--- src/rtl/branch_resolve.sv ---
// ID/EX branch resolver: decodes branches/jumps, registers kind/cond/target, sequences the IF/ID flush.
// Optional BRANCH_STATS_EN adds br_total / br_taken event counters.
module branch_resolve #(
   parameter int unsigned FLUSH_CYCLES = 2,
   parameter logic [31:0] PC_RESET     = 32'h0000_0000
) (
   input  logic        clk,
   input  logic        rst,
   input  logic        stall,
   input  logic        id_valid,
   input  logic [31:0] id_instr,
   input  logic [31:0] id_pc_plus4,
   input  logic [31:0] id_rs_data,
   input  logic [31:0] id_rt_data,
   output logic [1:0]  kind,
   output logic        cond,
   output logic        redirect,
   output logic [31:0] redirect_pc,
   output logic        flush,
   output logic        busy
`ifdef BRANCH_STATS_EN
   ,
   output logic [31:0] br_total,
   output logic [31:0] br_taken
`endif
);

   localparam logic [1:0] IDLE  = 2'b00;
   localparam logic [1:0] EXEC  = 2'b01;
   localparam logic [1:0] FLUSH = 2'b10;
   localparam logic [2:0] CNT_LOAD = 3'(FLUSH_CYCLES - 1);

   logic [1:0]  state_r, state_s;
   logic [1:0]  kind_r, kind_s;
   logic        cond_r, cond_s;
   logic [31:0] pc_r, pc_s;
   logic        flush_r, flush_s;
   logic        busy_r, busy_s;
   logic [2:0]  cnt_r, cnt_s;

   logic [5:0]  opcode_s;
   logic [4:0]  rt_fld_s;
   logic [5:0]  funct_s;
   logic        rs_zero_s;
   logic [31:0] br_target_s;
   logic [1:0]  dec_kind_s;
   logic        dec_cond_s;
   logic [31:0] dec_target_s;
   logic        dec_redirect_s;

   assign opcode_s    = id_instr[31:26];
   assign rt_fld_s    = id_instr[20:16];
   assign funct_s     = id_instr[5:0];
   assign rs_zero_s   = (id_rs_data == 32'h0000_0000);
   assign br_target_s = id_pc_plus4 + {{14{id_instr[15]}}, id_instr[15:0], 2'b00};

   // Instruction decode: branch kind, condition and target of the ID instruction
   always_comb begin
      dec_kind_s   = 2'b00;
      dec_cond_s   = 1'b0;
      dec_target_s = br_target_s;
      case (opcode_s)
         6'b000100: begin
            dec_kind_s = 2'b10;
            dec_cond_s = (id_rs_data == id_rt_data);
         end
         6'b000101: begin
            dec_kind_s = 2'b10;
            dec_cond_s = (id_rs_data != id_rt_data);
         end
         6'b000110: begin
            dec_kind_s = 2'b10;
            dec_cond_s = id_rs_data[31] | rs_zero_s;
         end
         6'b000111: begin
            dec_kind_s = 2'b10;
            dec_cond_s = ~id_rs_data[31] & ~rs_zero_s;
         end
         6'b000001: begin
            case (rt_fld_s)
               5'b00000: begin
                  dec_kind_s = 2'b10;
                  dec_cond_s = id_rs_data[31];
               end
               5'b00001: begin
                  dec_kind_s = 2'b10;
                  dec_cond_s = ~id_rs_data[31];
               end
               default: begin
                  dec_kind_s = 2'b00;
                  dec_cond_s = 1'b0;
               end
            endcase
         end
         6'b000010, 6'b000011: begin
            dec_kind_s   = 2'b11;
            dec_target_s = {id_pc_plus4[31:28], id_instr[25:0], 2'b00};
         end
         6'b000000: begin
            if (funct_s == 6'b001000) begin
               dec_kind_s   = 2'b11;
               dec_target_s = id_rs_data;
            end else begin
               dec_kind_s = 2'b00;
            end
         end
         default: begin
            dec_kind_s = 2'b00;
            dec_cond_s = 1'b0;
         end
      endcase
   end

   assign dec_redirect_s = dec_kind_s[1] & (dec_kind_s[0] | dec_cond_s);
   assign redirect       = kind_r[1] & (kind_r[0] | cond_r);

   // Next-state logic: accept in IDLE or not-taken EXEC, otherwise run the flush window
   always_comb begin
      state_s = state_r;
      kind_s  = kind_r;
      cond_s  = cond_r;
      pc_s    = pc_r;
      flush_s = flush_r;
      busy_s  = busy_r;
      cnt_s   = cnt_r;
      if (!stall) begin
         case (state_r)
            IDLE, EXEC: begin
               if ((state_r == EXEC) && redirect) begin
                  kind_s = 2'b00;
                  cond_s = 1'b0;
                  if (FLUSH_CYCLES > 1) begin
                     state_s = FLUSH;
                     flush_s = 1'b1;
                     busy_s  = 1'b1;
                     cnt_s   = CNT_LOAD;
                  end else begin
                     state_s = IDLE;
                     flush_s = 1'b0;
                     busy_s  = 1'b0;
                     cnt_s   = 3'd0;
                  end
               end else if (id_valid) begin
                  state_s = EXEC;
                  kind_s  = dec_kind_s;
                  cond_s  = dec_cond_s;
                  pc_s    = dec_target_s;
                  flush_s = dec_redirect_s;
                  busy_s  = dec_redirect_s;
               end else begin
                  state_s = IDLE;
                  kind_s  = 2'b00;
                  cond_s  = 1'b0;
                  flush_s = 1'b0;
                  busy_s  = 1'b0;
               end
            end
            FLUSH: begin
               // id_valid is deliberately ignored here: those instructions are squashed
               if (cnt_r <= 3'd1) begin
                  state_s = IDLE;
                  flush_s = 1'b0;
                  busy_s  = 1'b0;
                  cnt_s   = 3'd0;
               end else begin
                  cnt_s = cnt_r - 3'd1;
               end
            end
            default: begin
               state_s = IDLE;
               kind_s  = 2'b00;
               cond_s  = 1'b0;
               flush_s = 1'b0;
               busy_s  = 1'b0;
               cnt_s   = 3'd0;
            end
         endcase
      end else begin
         state_s = state_r;
      end
   end

   // State and output registers
   always_ff @(posedge clk) begin
      if (rst) begin
         state_r <= IDLE;
         kind_r  <= 2'b00;
         cond_r  <= 1'b0;
         pc_r    <= PC_RESET;
         flush_r <= 1'b0;
         busy_r  <= 1'b0;
         cnt_r   <= 3'd0;
      end else begin
         state_r <= state_s;
         kind_r  <= kind_s;
         cond_r  <= cond_s;
         pc_r    <= pc_s;
         flush_r <= flush_s;
         busy_r  <= busy_s;
         cnt_r   <= cnt_s;
      end
   end

   assign kind        = kind_r;
   assign cond        = cond_r;
   assign redirect_pc = pc_r;
   assign flush       = flush_r;
   assign busy        = busy_r;

`ifdef BRANCH_STATS_EN
   logic [31:0] br_total_r;
   logic [31:0] br_taken_r;

   // Branch statistics, counted once per non-stalled EXEC cycle
   always_ff @(posedge clk) begin
      if (rst) begin
         br_total_r <= 32'd0;
         br_taken_r <= 32'd0;
      end else if (!stall && (state_r == EXEC)) begin
         if (kind_r != 2'b00) begin
            br_total_r <= br_total_r + 32'd1;
         end
         if (redirect) begin
            br_taken_r <= br_taken_r + 32'd1;
         end
      end
   end

   assign br_total = br_total_r;
   assign br_taken = br_taken_r;
`endif

endmodule

--- config.mk ---
export PLATFORM = ihp-sg13g2
export DESIGN_NAME = branch_resolve
export DESIGN_NICKNAME = d
export VERILOG_FILES = /design/src/rtl/branch_resolve.sv
export SDC_FILE = /design/constraint.sdc
export NUM_CORES = 1
export LEC_CHECK = 0
export BUFFER_PORTS_ARGS = -buffer_cell sg13g2_buf_4
export CAP_MARGIN = 20
export CORE_MARGIN = 20
export CORE_UTILIZATION = 49
export CTS_CLUSTER_SIZE = 6
export DETAILED_ROUTE_END_ITERATION = 12
export PLACE_DENSITY = 0.8
export SETUP_SLACK_MARGIN = 0.02
export SYNTH_ARGS = -nofsm -noshare
export SYNTH_HDL_FRONTEND = slang
export SYNTH_SLANG_ARGS = --single-unit
--- constraint.sdc ---
create_clock -name clk -period 1.6 [get_ports clk]
set_input_delay 0.32 -clock clk [delete_from_list [all_inputs] [get_ports clk]]
set_output_delay 0.32 -clock clk [all_outputs]
set_load 0.05 [all_outputs]
### After elaboration in Yosys (flattened, before gate mapping)

Cells that the tools add are included.

* bits of input ports: 132
* bits in latches: 0
* flip-flop bits (word level): 41
* RAM bits: 0
* output and inout bits: 38
* logic and storage cells: 72
* bits in read-only memories: 0
* memories kept: 0

* bitwise gates (word level): 11
* $mul: 0
* add/sub/neg operators: 2
* equality and inequality tests: 15
* mux-type cells: 24
* shifts and indexed selects: 0
* divide/modulo/power cells: 0
* order comparisons: 1
* reductions and logical operators: 13

Operators by type and width (count)
* $pmux 32 s2: 1
* $add 32x32->32: 1
* $eq 32x32->1: 1
* $logic_not 32->1: 1
* $mux 32: 1
* $ne 32x32->1: 1
* $eq 6x3->1 const B: 4
* $eq 6x2->1 const B: 2
* $mux 2: 6
* $pmux 2 s2: 2
* $pmux 2 s4: 1
* $eq 6x1->1 const B: 1
* $eq 6x4->1 const B: 1
* $logic_not 6->1: 1
* $mux 1: 6
* $mux 3: 2
* $pmux 1 s2: 3
* $pmux 3 s2: 1
* $reduce_and 2->1: 3
* $reduce_or 2->1: 3
* $eq 5x1->1 const B: 1
* $logic_not 5->1: 1
* $not 1->1: 5
* $pmux 1 s5: 1
* 11 further kinds: 16

### Depth between registers and ports, before layout

Gate-level depths: netlist (run 1).

* depth after elaboration: 9
* depth in mapped cells: 12
* gate-level depth less buffers: 9

### Least setup slack after synthesis (run 1)

Ideal clock, no wire load.

* path type: input to register
* from: input id_instr[13]
* to: register pc_r[31], in the netlist redirect_pc[31]
* data required time: 1.483 ns
* arrival time: 1.617 ns
* cell stages on the path: 11
* slack: -0.134 ns
* cell sequence: buf_8 xor2_1 and3_1 nand3_1 nor4_2 or3_1 buf_8 nand3_1 o21ai_1 mux2_1 nand2_1

* word-level cells in the longest chain between the ends: 3

RTL lines
* start: declaration: line 11 `input logic [31:0] id_instr,`
* $add 32x32->32 (*): line 55 `assign br_target_s = id_pc_plus4 + {{14{id_instr[15]}}, id_instr[15:0], 2'b00};`
* $mux 32: line 100 `if (funct_s == 6'b001000) begin`
* $pmux 32 s2 (*): line 62 `case (opcode_s)`
* end signal: assignment: line 197 `pc_r <= pc_s;`
* end: declaration: line 36 `logic [31:0] pc_r, pc_s;`

Every way passes the cells marked *; elsewhere a longest branch is shown, timed or not.
A chain may end at the register's enable or synchronous reset.

### Worst setup path after layout (run 1)

* from: input id_instr[9]
* to: register pc_r[21], in the netlist redirect_pc[21]

Same word-level chain as after synthesis.

==> Flow_metrics.wiki, run 1 <==
{| class="wikitable"
! Metric !! Value
|-
| Remaining max-slew budget at the tightest pin || 0.8838
|-
| Fraction of the yosys area taken by sequential cells || 0.2468
|-
| Buffer cell driving the clock tree root || buf_4
|-
| Worst path setup slack after routing || -0.2236 ns
|-
| Maximum VDD drop || 0.006240 V
|-
| Number of filler instances in the final layout || 660
|-
| Failing checks || negative setup slack
|-
| Final routed DRC violation total || 0
|-
| Area of combinational cells with multiple inputs || between 5000 and 6000 um^2
|-
| Number of setup violations in the final report || 17
|-
| Fin cells || around 1.0k
|-
| Count of mapped cells out of synthesis || 642
|-
| Placed cell count || approximately 1,000
|-
| Hold Crit Endpoint || busy$_SDFFE_PP0P_
|-
| Power density over the cells || 242.9 nW/um^2
|-
| Maximum number of pins on one net before global-route repair || 9
|-
| Average wire per standard cell || 28.11 um
|-
| Vias in the first global route || ~6.2k
|-
| Setup slack of the worst register-to-register path || ~0.18 ns
|-
| Die Y-Extent || 168.9 um
|-
| Average cell area after synthesis || about 13 um^2
|-
| Total count of hold-check failures in the final report || 0
|-
| Sequential cell area in the final layout || 2009 um^2
|-
| Drt first-iter violations || 617
|-
| Area of the core || roughly 16,000 um^2
|-
| Net switching fraction of the power || 0.2872
|-
| Total detailed-routing wirelength || slightly below 30,000 um
|-
| Number of vias per cell after detailed routing || 6.304
|-
| Critical path type || in2reg
|-
| Highest achievable clock rate || between 0.5 and 0.6 GHz
|-
| Number of antenna cells inserted || 0
|-
| Worst Hold Launch || rst
|-
| Port bufs || between 150 and 200
|-
| Count of distinct cell types in the synthesized netlist || 34
|-
| Worst Max-Slew Pin Slew || approximately 0.29 ns
|-
| Warnings from Yosys || 1
|-
| Total Die Area || 28,520 um^2
|-
| Number of core rows || 33
|-
| Nature of the critical path startpoint || input pin
|-
| Metal4 routed WL || between 3000 and 4000 um
|-
| Top routing layer used || Metal5
|-
| Gp weighted congestion || around 0.6
|-
| Relative contribution of combinational cells to total power || 0.358
|-
| Initial core utilization || 0.5072
|-
| Maximum capacitance violations || 0
|-
| Number of antenna violations at the first check in global routing || 0
|-
| Required time of the critical path || roughly 1.7 ns
|-
| CTS HTree Levels || 3
|-
| RR Startpoint || cond$_SDFFE_PP0P_
|-
| Die width || roughly 170 um
|-
| Pins over their fanout limit || 0
|-
| Nets@finish || 1,168
|-
| Global-route wire length before repair || 42,680 um
|-
| Most common cell after layout, fill and taps aside || buf_4
|-
| Switch Pwr || roughly 0.9 mW
|-
| Total non-filler cell area in the finished layout || between 10,000 and 15,000 um^2
|-
| Number of pins exceeding their max-slew limit in the final report || 0
|-
| Post-route clock skew || about 0.014 ns
|-
| Proportion of power drawn by the clock network || 0.163
|-
| Critical register-to-register path endpoint || redirect_pc[16]$_SDFFE_PP0P_
|-
| Post-DP HPWL || around 24,000 um
|-
| Largest fanout on the critical path || 4
|-
| Hold-fix buffers, CTS || 0
|-
| Highest-count cells in the layout ignoring fill and taps || buf_4 (181), buf_1 (177), o21ai_1 (76)
|-
| Metal2 layer wirelength in the final routing || 13,540 um
|-
| Status || finished with violations
|-
| Num ports || 170
|-
| R2r worst-path depth || 9
|-
| Area added between synthesis and finish || 56.13%
|-
| Later-pin clock latency in the skew report || around 0.24 ns
|-
| Synthesized cell area || just over 8000 um^2
|-
| Number of stages on the worst hold path || 2
|-
| ANT nets after route || 0
|-
| Leakage component of the power || between 300 and 400 nW
|-
| Unrepaired setup endpoints after global routing || yes
|-
| Drt first pass iters || 5
|-
| Data arrival time of the critical path || between 1.5 and 2 ns
|-
| Fraction of final layout cells with drive strength greater than 1 || 0.2469
|-
| Final critical path time including I/O delays and setup || approximately 1.8 ns
|-
| Clock buffers created by TritonCTS || 9
|-
| Element type at the critical path end || flop
|-
| Tcrit/Tclk final || 1.140
|-
| Worst min-delay path class || in2reg
|-
| Routed wl Metal3 || about 12,000 um
|-
| Largest buffer count on any clock path || 2
|-
| Clk pin slew, worst setup/hold paths || 0.05 ns
|-
| TritonCTS clock tree || done
|-
| Cell area after placement || ~12,000 um^2
|-
| Final Total Pwr || roughly 3.1 mW
|-
| Well Taps || 0
|-
| CTS Sinks || 41
|-
| Register bit count reported by yosys || between 40 and 50
|-
| Total overflow reported by the global router || 0
|-
| Beginning of the critical path || id_instr[9]
|-
| Relative contribution of sequential cells to total power || 0.479
|-
| Via count || 6,562
|-
| Cell internal pwr || between 2 and 2.5 mW
|-
| Total routing usage reported by global routing || 0.1328
|}
what timing repair did:
action,CTS,global route
setup endpoints to repair,15,31
gates resized for setup,11,32
setup buffers,20,15
pin swaps,22,45
flip-flops by register name, summed over array words and instances, names as in the netlist:
| name | cells |
|---|---|
| redirect_pc | 32 |
| cnt_r | 3 |
| cond | 1 |
| kind | 2 |
| state_r | 2 |
| busy | 1 |
critical path: stages:
cell	delay, ns
buf_4	0.06
xnor2_1	0.13
nor4_2	0.27
nand2_1	0.16
nor4_2	0.27
or3_1	0.15
buf_2	0.09
buf_8	0.07
mux2_1	0.16
xnor2_1	0.10
a21o_1	0.11
a21oi_1	0.06
per-layer routing:
| layer | up-vias | GRT usage |
|---|---|---|
| Metal1 | 3078 | - |
| Metal2 | 2961 | 0.3370 |
| Metal3 | 509 | 0.1990 |
| Metal4 | 14 | 0.01333 |
| Metal5 | - | 0 |
cells in the mapped netlist:
master / number / share of area
nand3b_1: 5 / 0.0078
a21o_1: 16 / 0.025
and2_1: 17 / 0.019
buf_1: 34 / 0.030
xnor2_1: 54 / 0.096
nor2_1: 42 / 0.037
nor4_1: 20 / 0.027
buf_8: 3 / 0.0087
nor3_2: 1 / 0.0020
inv_1: 27 / 0.018
nor2_2: 1 / 0.0013
nor3_1: 18 / 0.020
tiehi: 1 / 0.00089
and3_1: 9 / 0.014
xor2_1: 20 / 0.036
nand3_1: 21 / 0.023
a22oi_1: 11 / 0.015
a21oi_1: 58 / 0.065
or4_1: 2 / 0.0036
nand2_1: 45 / 0.040
buf_2: 10 / 0.011
nand2b_2: 1 / 0.0018
buf_4: 4 / 0.0071
nand2b_1: 15 / 0.017
a221oi_1: 36 / 0.064
mux2_1: 6 / 0.013
nor4_2: 3 / 0.0080
dfrbpq_1: 41 / 0.25
or2_1: 11 / 0.012
nand4_1: 11 / 0.015
or3_1: 4 / 0.0062
nor2b_1: 16 / 0.018
and4_1: 3 / 0.0054
o21ai_1: 76 / 0.085
area by class of cell:
cell class	instances	share of cell area
tie cells	41	0.02342
clock inverters	7	0.002998
flip-flops and latches	41	0.1581
repair buffers	394	0.3479
clock buffers	9	0.01028
multi-input cells	522	0.4456
inverters	27	0.01171
worst max path at each step:
stage	to	slack [ns]	cells after the start
after global routing	redirect_pc[21]$_SDFFE_PP0P_	-0.24	12
final	redirect_pc[21]$_SDFFE_PP0P_	-0.22	12
after global placement	redirect_pc[26]$_SDFFE_PP0P_	-0.29	12
after floorplan	redirect_pc[31]$_SDFFE_PP0P_	-0.12	11
after detailed placement	redirect_pc[26]$_SDFFE_PP0P_	-0.33	12
after CTS	redirect_pc[13]$_SDFFE_PP0P_	0.006	12
power by group through the flow:
stage / registers [mW] / logic (mW) / clock network [mW]
after detailed placement: 1.50 / 1.00 / 0
final: 1.48 / 1.11 / 0.502
after CTS: 1.48 / 1.03 / 0.510
after global placement: 1.50 / 0.974 / 0
after floorplan: 1.58 / 0.433 / 0
after global routing: 1.48 / 1.17 / 0.539
cell families (layout without fill, tap and decap cells):
logic type,Yosys count,after routing,share of synthesized area
flops,41,41,0.2468
buf+inv,78,437,0.07535
mux,6,6,0.01338
compound gates,197,197,0.2532
xor+xnor,74,74,0.1320
other cells,1,41,0.0008917
simple gates,245,245,0.2784
stage by stage:
stage	TNS (ns)	util	hold slack, ns	setup slack (ns)
after CTS	0	0.7730	0.2381	0.005525
after floorplan	-0.4019	-	0.2597	-0.1216
final	-2.006	0.7919	0.2504	-0.2236
after global routing	-2.986	0.7919	0.2453	-0.2426
after detailed placement	-7.046	0.7490	0.2804	-0.3301
after global placement	-4.479	0.7490	0.2744	-0.2853
Note: power is estimated with default switching activity, not from simulation.
==> inputs of run 2 (changes only) <==
- ABC_AREA: not set -> 1
- CORE_UTILIZATION: 49 -> 48
- GPL_ROUTABILITY_DRIVEN: not set -> 0
==> Flow_metrics.wiki, run 2 <==
{| class="wikitable"
! Metric !! Value
|-
| Net switching fraction of the power || 0.2940
|-
| Final critical path time including I/O delays and setup || 2.311 ns
|-
| Relative contribution of combinational cells to total power || 0.374
|-
| TritonCTS clock tree || done
|-
| Total overflow reported by the global router || 0
|-
| Well Taps || 0
|-
| Leakage component of the power || ~300 nW
|-
| Fraction of final layout cells with drive strength greater than 1 || 0.2704
|-
| Later-pin clock latency in the skew report || between 0.2 and 0.25 ns
|-
| Warnings from Yosys || 1
|-
| Total count of hold-check failures in the final report || 0
|-
| Tcrit/Tclk final || 1.444
|-
| Worst path setup slack after routing || -0.7107 ns
|-
| Failing checks || negative setup slack
|-
| Total routing usage reported by global routing || 0.1437
|-
| Commonest cells in the synthesized netlist || o21ai_1 (84), inv_1 (68), nand2_1 (60), a21oi_1 (50), nor2_1 (49)
|-
| Worst min-delay path class || in2reg
|-
| Switch Pwr || between 0.9 and 1 mW
|-
| Setup TNS || -11.03 ns
|-
| Relative contribution of sequential cells to total power || 0.469
|-
| Initial core utilization || 0.4929
|-
| Number of setup violations in the final report || 24
|-
| Pins over their fanout limit || 0
|-
| Hold-fix buffers, CTS || 0
|-
| Num ports || 170
|-
| CTS Sinks || 41
|-
| Slowest stage cell, crit path || o21ai_1
|-
| Critical path type || in2reg
|-
| Drt first-iter violations || between 600 and 700
|-
| ANT nets after route || 0
|-
| Required time of the critical path || roughly 1.7 ns
|-
| Buffer cell driving the clock tree root || buf_4
|-
| CTS HTree Levels || 3
|-
| Largest fanout on the critical path || 3
|-
| Status || finished with violations
|-
| Most common cell after layout, fill and taps aside || buf_1
|-
| Drt first pass iters || 5
|-
| Top cells by area in the synthesized netlist || dfrbpq_1 (27%), o21ai_1 (10%), xor2_1 (8.5%), a221oi_1 (6.3%), a21oi_1 (6.2%)
|-
| Proportion of power drawn by the clock network || 0.157
|-
| Power density over the cells || ~260 nW/um^2
|-
| Leading area contributor after synthesis || dfrbpq_1
|-
| Final routed DRC violation total || 0
|-
| Register bit count reported by yosys || about 40
|-
| Sequential cell area in the final layout || around 2000 um^2
|-
| Number of core rows || 32
|-
| Die width || roughly 160 um
|-
| Most frequent cell after synthesis || o21ai_1
|-
| R2r worst-path depth || 11
|-
| Worst Max-Slew Pin Slew || 0.2960 ns
|-
| Count of distinct cell types in the synthesized netlist || 31
|-
| Maximum VDD drop || 0.009046 V
|-
| Top flip-flop cell by instance count after synthesis || dfrbpq_1
|-
| Fraction of the yosys area taken by sequential cells || 0.2731
|-
| Via count || roughly 6.4k
|-
| Number of filler instances in the final layout || around 580
|-
| Area of the core || between 10,000 and 15,000 um^2
|-
| Clk pin slew, worst setup/hold paths || 0.05 ns
|-
| Synthesized cell area || 7356 um^2
|-
| Fin cells || 1,028
|-
| Global-route wire length before repair || around 43,000 um
|-
| Die Y-Extent || 163.8 um
|-
| Maximum cell stage delay along the critical path || about 0.15 ns
|-
| Nets@finish || about 1.2k
|-
| Total Die Area || 26,830 um^2
|-
| Number of pins exceeding their max-slew limit in the final report || 0
|-
| Highest achievable clock rate || roughly 0.43 GHz
|-
| Number of stages on the worst hold path || 2
|-
| Portion of synthesized cell area occupied by the leading cell type || 0.2731
|-
| Post-DP HPWL || 20,940 um
|-
| Area added between synthesis and finish || 63.96%
|-
| Number of antenna cells inserted || 0
|-
| Data arrival time of the critical path || roughly 2.4 ns
|-
| Number of vias per cell after detailed routing || between 6 and 7
|-
| Remaining max-slew budget at the tightest pin || 0.8819
|-
| Number of antenna violations at the first check in global routing || 0
|-
| Count of mapped cells out of synthesis || 605
|-
| Maximum number of pins on one net before global-route repair || 9
|-
| Unrepaired setup endpoints after global routing || yes
|-
| Maximum capacitance violations || 0
|-
| Highest-count cells in the layout ignoring fill and taps || buf_1 (185), buf_4 (179), o21ai_1 (84)
|-
| Number of flip-flops in the largest register || 32
|-
| Port bufs || around 170
|-
| Average cell area after synthesis || around 12 um^2
|-
| Area of combinational cells with multiple inputs || between 4000 and 5000 um^2
|-
| Most frequent cell on the critical path || buf_1
|-
| Nature of the critical path startpoint || input pin
|-
| Largest buffer count on any clock path || 2
|-
| Total detailed-routing wirelength || between 20,000 and 30,000 um
|-
| Vias in the first global route || about 6k
|-
| Placed cell count || between 900 and 1k
|-
| Final Total Pwr || roughly 3.2 mW
|-
| Post-route clock skew || about 0.012 ns
|-
| Clock buffers created by TritonCTS || 9
|-
| Average wire per standard cell || approximately 29 um
|-
| Element type at the critical path end || flop
|-
| Cell internal pwr || roughly 2.2 mW
|}
## run 2: cell count changes in the layout (fill, tap and decap cells not counted), moves of 9 or more
cell,before,now
nand2_2,2,36
and2_1,17,4
xnor2_1,54,13
nor2_1,35,48
a21oi_1,54,42
inv_1,33,74
nand2_1,43,52
xor2_1,20,43
buf_2,35,26
## run 2: path summary, 6_finish.rpt
| kind | from | to | slack (ns) |
|---|---|---|---|
| setup / recovery | id_instr[1] | redirect_pc[8]$_SDFFE_PP0P_ | -0.71 |
| hold / removal | rst | kind[1]$_SDFFE_PP0P_ | 0.25 |
| setup reg to reg | kind[0]$_SDFFE_PP0P_ | redirect_pc[26]$_SDFFE_PP0P_ | 0.28 |
| hold reg to reg | cnt_r[2]$_SDFFE_PP0P_ | cnt_r[2]$_SDFFE_PP0P_ | 0.29 |
## run 2: per-layer routing
layer   track usage  routed length (um)  vias to the layer above
Metal5            0                 150                        -
Metal3       0.1942               11110                      579
Metal2       0.3627               13290                     2856
Metal1            -                   -                     2908
Metal4      0.04372                4788                       27
## run 2: critical path, delay by kind of cell
family | cells | cell delay [ns]
buffers and inverters | 15 | 1.23
and+or+nand+nor | 9 | 0.62
AOI/OAI and AO/OA | 2 | 0.23
## run 2: what timing repair did
item,in CTS,in global routing
endpoints found under the setup margin,16,28
pin swaps,13,24
resized for setup,11,46
setup buffers,102,21
## run 2: power by group through the flow
stage / registers, mW / logic [mW] / clock network (mW)
final: 1.48 / 1.18 / 0.495
after global routing: 1.49 / 1.26 / 0.546
after CTS: 1.48 / 1.08 / 0.499
after detailed placement: 1.50 / 0.974 / 0
after global placement: 1.50 / 0.953 / 0
after floorplan: 1.59 / 0.403 / 0
## run 2: cell type report
type,count,area share
multi-input cells,469,0.4014
repair buffers,393,0.3626
flip-flops and latches,41,0.1665
inverters,68,0.03084
tie cells,41,0.02467
clock buffers,9,0.01083
clock inverters,7,0.003159
## run 2: cells by family (layout without fill, tap and decap cells)
kind of cell,count (synthesis),count (layout),share of synthesized area
buffers and inverters,94,477,0.08535
DFF,41,41,0.2731
other,1,41,0.0009867
xor gates and xnor gates,56,56,0.1105
AOI/OAI and AO/OA,180,180,0.2516
and+or+nand+nor,233,233,0.2785
## run 2: metrics by stage
step           utilization  worst slack, ns  hold slack [ns]  instance area (um^2)
3_5_place_dp        0.7428          -0.6498           0.2823                 11080
6_report            0.8082          -0.7107           0.2458                 12060
2_1_floorplan            -          -0.4105           0.2654                  7653
4_1_cts             0.8065          -0.3566           0.2363                 12030
5_1_grt             0.8082          -0.8310           0.2229                 12060
3_3_place_gp        0.7428          -0.5420           0.2780                 11080
==> inputs of run 3 (changes only) <==
- CORE_MARGIN: 20 -> 30
==> Flow_metrics.wiki, run 3 (same netlist as run 2, synthesis figures left out) <==
{| class="wikitable"
! Metric !! Value
|-
| Largest buffer count on any clock path || 2
|-
| Initial core utilization || 0.4929
|-
| Placed cell count || roughly 940
|-
| Port bufs || around 170
|-
| Hold Slack || 0.2480 ns
|-
| Cell area after placement || between 10,000 and 15,000 um^2
|-
| Largest fanout on the critical path || 3
|-
| Final core area utilization || 0.7899
|-
| Worst min-delay path class || in2reg
|-
| Vias in the first global route || 5,993
|-
| Total non-filler cell area in the finished layout || 11,790 um^2
|-
| Critical path cell sequence || buf_16, nand2_2, o21ai_1, nand2_2, nand2_2, nand2_2, nand2_2, nand3_1, nand2_2, buf_2, buf_1, buf_1, buf_1, buf_1, buf_1, buf_1, buf_1, buf_1, buf_1, buf_1, buf_1, a21oi_2, nand3b_1, a21oi_1
|-
| Clock buffers created by TritonCTS || 9
|-
| Critical path type || in2reg
|-
| ANT nets after route || 0
|-
| Average wire per standard cell || 28.72 um
|-
| Die width || 183.8 um
|-
| Tcrit/Tclk final || 1.335
|-
| Maximum capacitance violations || 0
|-
| Setup slack of the worst register-to-register path || 0.20 ns
|-
| CTS Sinks || 41
|-
| Maximum cell stage delay along the critical path || about 0.14 ns
|-
| Buffer cell driving the clock tree root || buf_4
|-
| Most frequent cell on the critical path || buf_1
|-
| Failing checks || negative setup slack
|-
| Via count || slightly below 6k
|-
| Later-pin clock latency in the skew report || 0.23 ns
|-
| Global-route wire length before repair || approximately 43,000 um
|-
| Highest achievable clock rate || ~0.47 GHz
|-
| TritonCTS clock tree || done
|-
| Fraction of final layout cells with drive strength greater than 1 || 0.2622
|-
| Number of filler instances in the final layout || 630
|-
| Data arrival time of the critical path || ~2.2 ns
|-
| Maximum VDD drop || a little under 0.005 V
|-
| Number of antenna cells inserted || 0
|-
| Number of stages on the worst hold path || 2
|-
| Num ports || 170
|-
| Area of the core || ~15,000 um^2
|-
| Clk pin slew, worst setup/hold paths || approximately 0.050 ns
|-
| Number of vias per cell after detailed routing || just under 6
|-
| Buffering stage count on the worst path with inverters included || 13
|-
| Most common cell after layout, fill and taps aside || buf_4
|-
| Worst Max-Slew Pin Slew || 0.3071 ns
|-
| Pins over their fanout limit || 0
|-
| Total Die Area || about 34,000 um^2
|-
| Element type at the critical path end || flop
|-
| Drt first-iter violations || between 400 and 500
|-
| CTS HTree Levels || 3
|-
| Leakage component of the power || 300.1 nW
|-
| Slowest stage cell, crit path || o21ai_1
|-
| R2r worst-path depth || 10
|-
| Status || finished with violations
|-
| Drt first pass iters || 4
|-
| RR Startpoint || cond$_SDFFE_PP0P_
|-
| Total count of hold-check failures in the final report || 0
|-
| Hold-fix buffers, CTS || 0
|-
| Maximum number of pins on one net before global-route repair || 9
|-
| Number of antenna violations at the first check in global routing || 0
|-
| Number of flip-flops in the largest register || 32
|-
| Power density over the cells || roughly 260 nW/um^2
|-
| Post-route clock skew || approximately 0.013 ns
|-
| Number of setup violations in the final report || 21
|-
| Area of combinational cells with multiple inputs || 4792 um^2
|-
| Unrepaired setup endpoints after global routing || yes
|-
| Required time of the critical path || around 1.7 ns
|-
| Area added between synthesis and finish || 60.24%
|-
| Number of pins exceeding their max-slew limit in the final report || 0
|-
| Largest delay contributor family on the critical path || buffers and inverters
|-
| Total routing usage reported by global routing || 0.1148
|-
| Die Y-Extent || around 180 um
|-
| Highest-count cells in the layout ignoring fill and taps || buf_4 (174), buf_1 (169), o21ai_1 (84)
|-
| Worst Hold Launch || rst
|-
| Final critical path time including I/O delays and setup || 2.137 ns
|-
| Hold Crit Endpoint || state_r[0]$_SDFFE_PP0P_
|-
| Number of core rows || 32
|-
| Critical register-to-register path endpoint || redirect_pc[5]$_SDFFE_PP0P_
|-
| Total overflow reported by the global router || 0
|-
| Final routed DRC violation total || 0
|-
| Nature of the critical path startpoint || input pin
|-
| Total detailed-routing wirelength || slightly below 30,000 um
|-
| Fin cells || 1,003
|-
| Nets@finish || 1,130
|-
| Sequential cell area in the final layout || 2009 um^2
|-
| Worst path setup slack after routing || -0.5365 ns
|-
| Well Taps || 0
|-
| Post-DP HPWL || approximately 23,000 um
|-
| Remaining max-slew budget at the tightest pin || 0.8775
|}
run 3: cell count changes in the layout (fill, tap and decap cells not counted), moves of 3 or more:
cell	change
buf_1	-16
nor4_2	-3
buf_2	-4
buf_4	-5
nor4_1	+3
run 3: cell type report:
class                           count  share of cell area
Clock inverter                      7            0.003233
Tie cell                           41             0.02525
Clock buffer                        9             0.01108
Sequential cell                    41              0.1704
Timing Repair Buffer              368              0.3519
Inverter                           68             0.03156
Multi-Input combinational cell    469              0.4066
run 3: worst max-delay path by stage:
stage,start,end,slack (ns),cells after the start
finish,id_pc_plus4[2],redirect_pc[9]$_SDFFE_PP0P_,-0.54,24
global route,id_pc_plus4[2],redirect_pc[31]$_SDFFE_PP0P_,-0.69,27
CTS,id_instr[0],redirect_pc[31]$_SDFFE_PP0P_,-0.38,27
detailed placement,id_instr[1],redirect_pc[30]$_SDFFE_PP0P_,-0.67,30
global placement,id_pc_plus4[2],redirect_pc[31]$_SDFFE_PP0P_,-0.54,27
floorplan,id_pc_plus4[2],redirect_pc[31]$_SDFFE_PP0P_,-0.41,26
run 3: what timing repair did:
| action | CTS | global route |
|---|---|---|
| endpoints found under the hold margin | 0 | 0 |
| setup endpoints to repair | 16 | 25 |
| gates resized for setup | 13 | 25 |
| gates cloned | 0 | 0 |
| pin swaps | 11 | 16 |
| setup buffers | 77 | 15 |
run 3: where the power goes:
part           internal (mW)  total (mW)  switching (mW)
Combinational          0.526        1.11           0.588
Clock                  0.221       0.499           0.278
Sequential              1.46        1.48          0.0249
run 3: per-stage QoR:
step	TNS [ns]	total power, mW	setup slack [ns]
5_1_grt	-9.972	3.233	-0.6939
2_1_floorplan	-3.578	1.991	-0.4105
4_1_cts	-5.229	3.052	-0.3773
3_3_place_gp	-7.111	2.459	-0.5404
6_report	-6.822	3.095	-0.5365
3_5_place_dp	-8.671	2.483	-0.6722
run 3: per-layer routing:
layer   part of all wire  wire [um]  vias up  track usage
Metal1                 -          -     2857            -
Metal2              0.48      13930     2626       0.2906
Metal3              0.40      11440      467       0.1608
Metal4              0.12       3428        2      0.02460
Metal5          0.000035          1        -            0
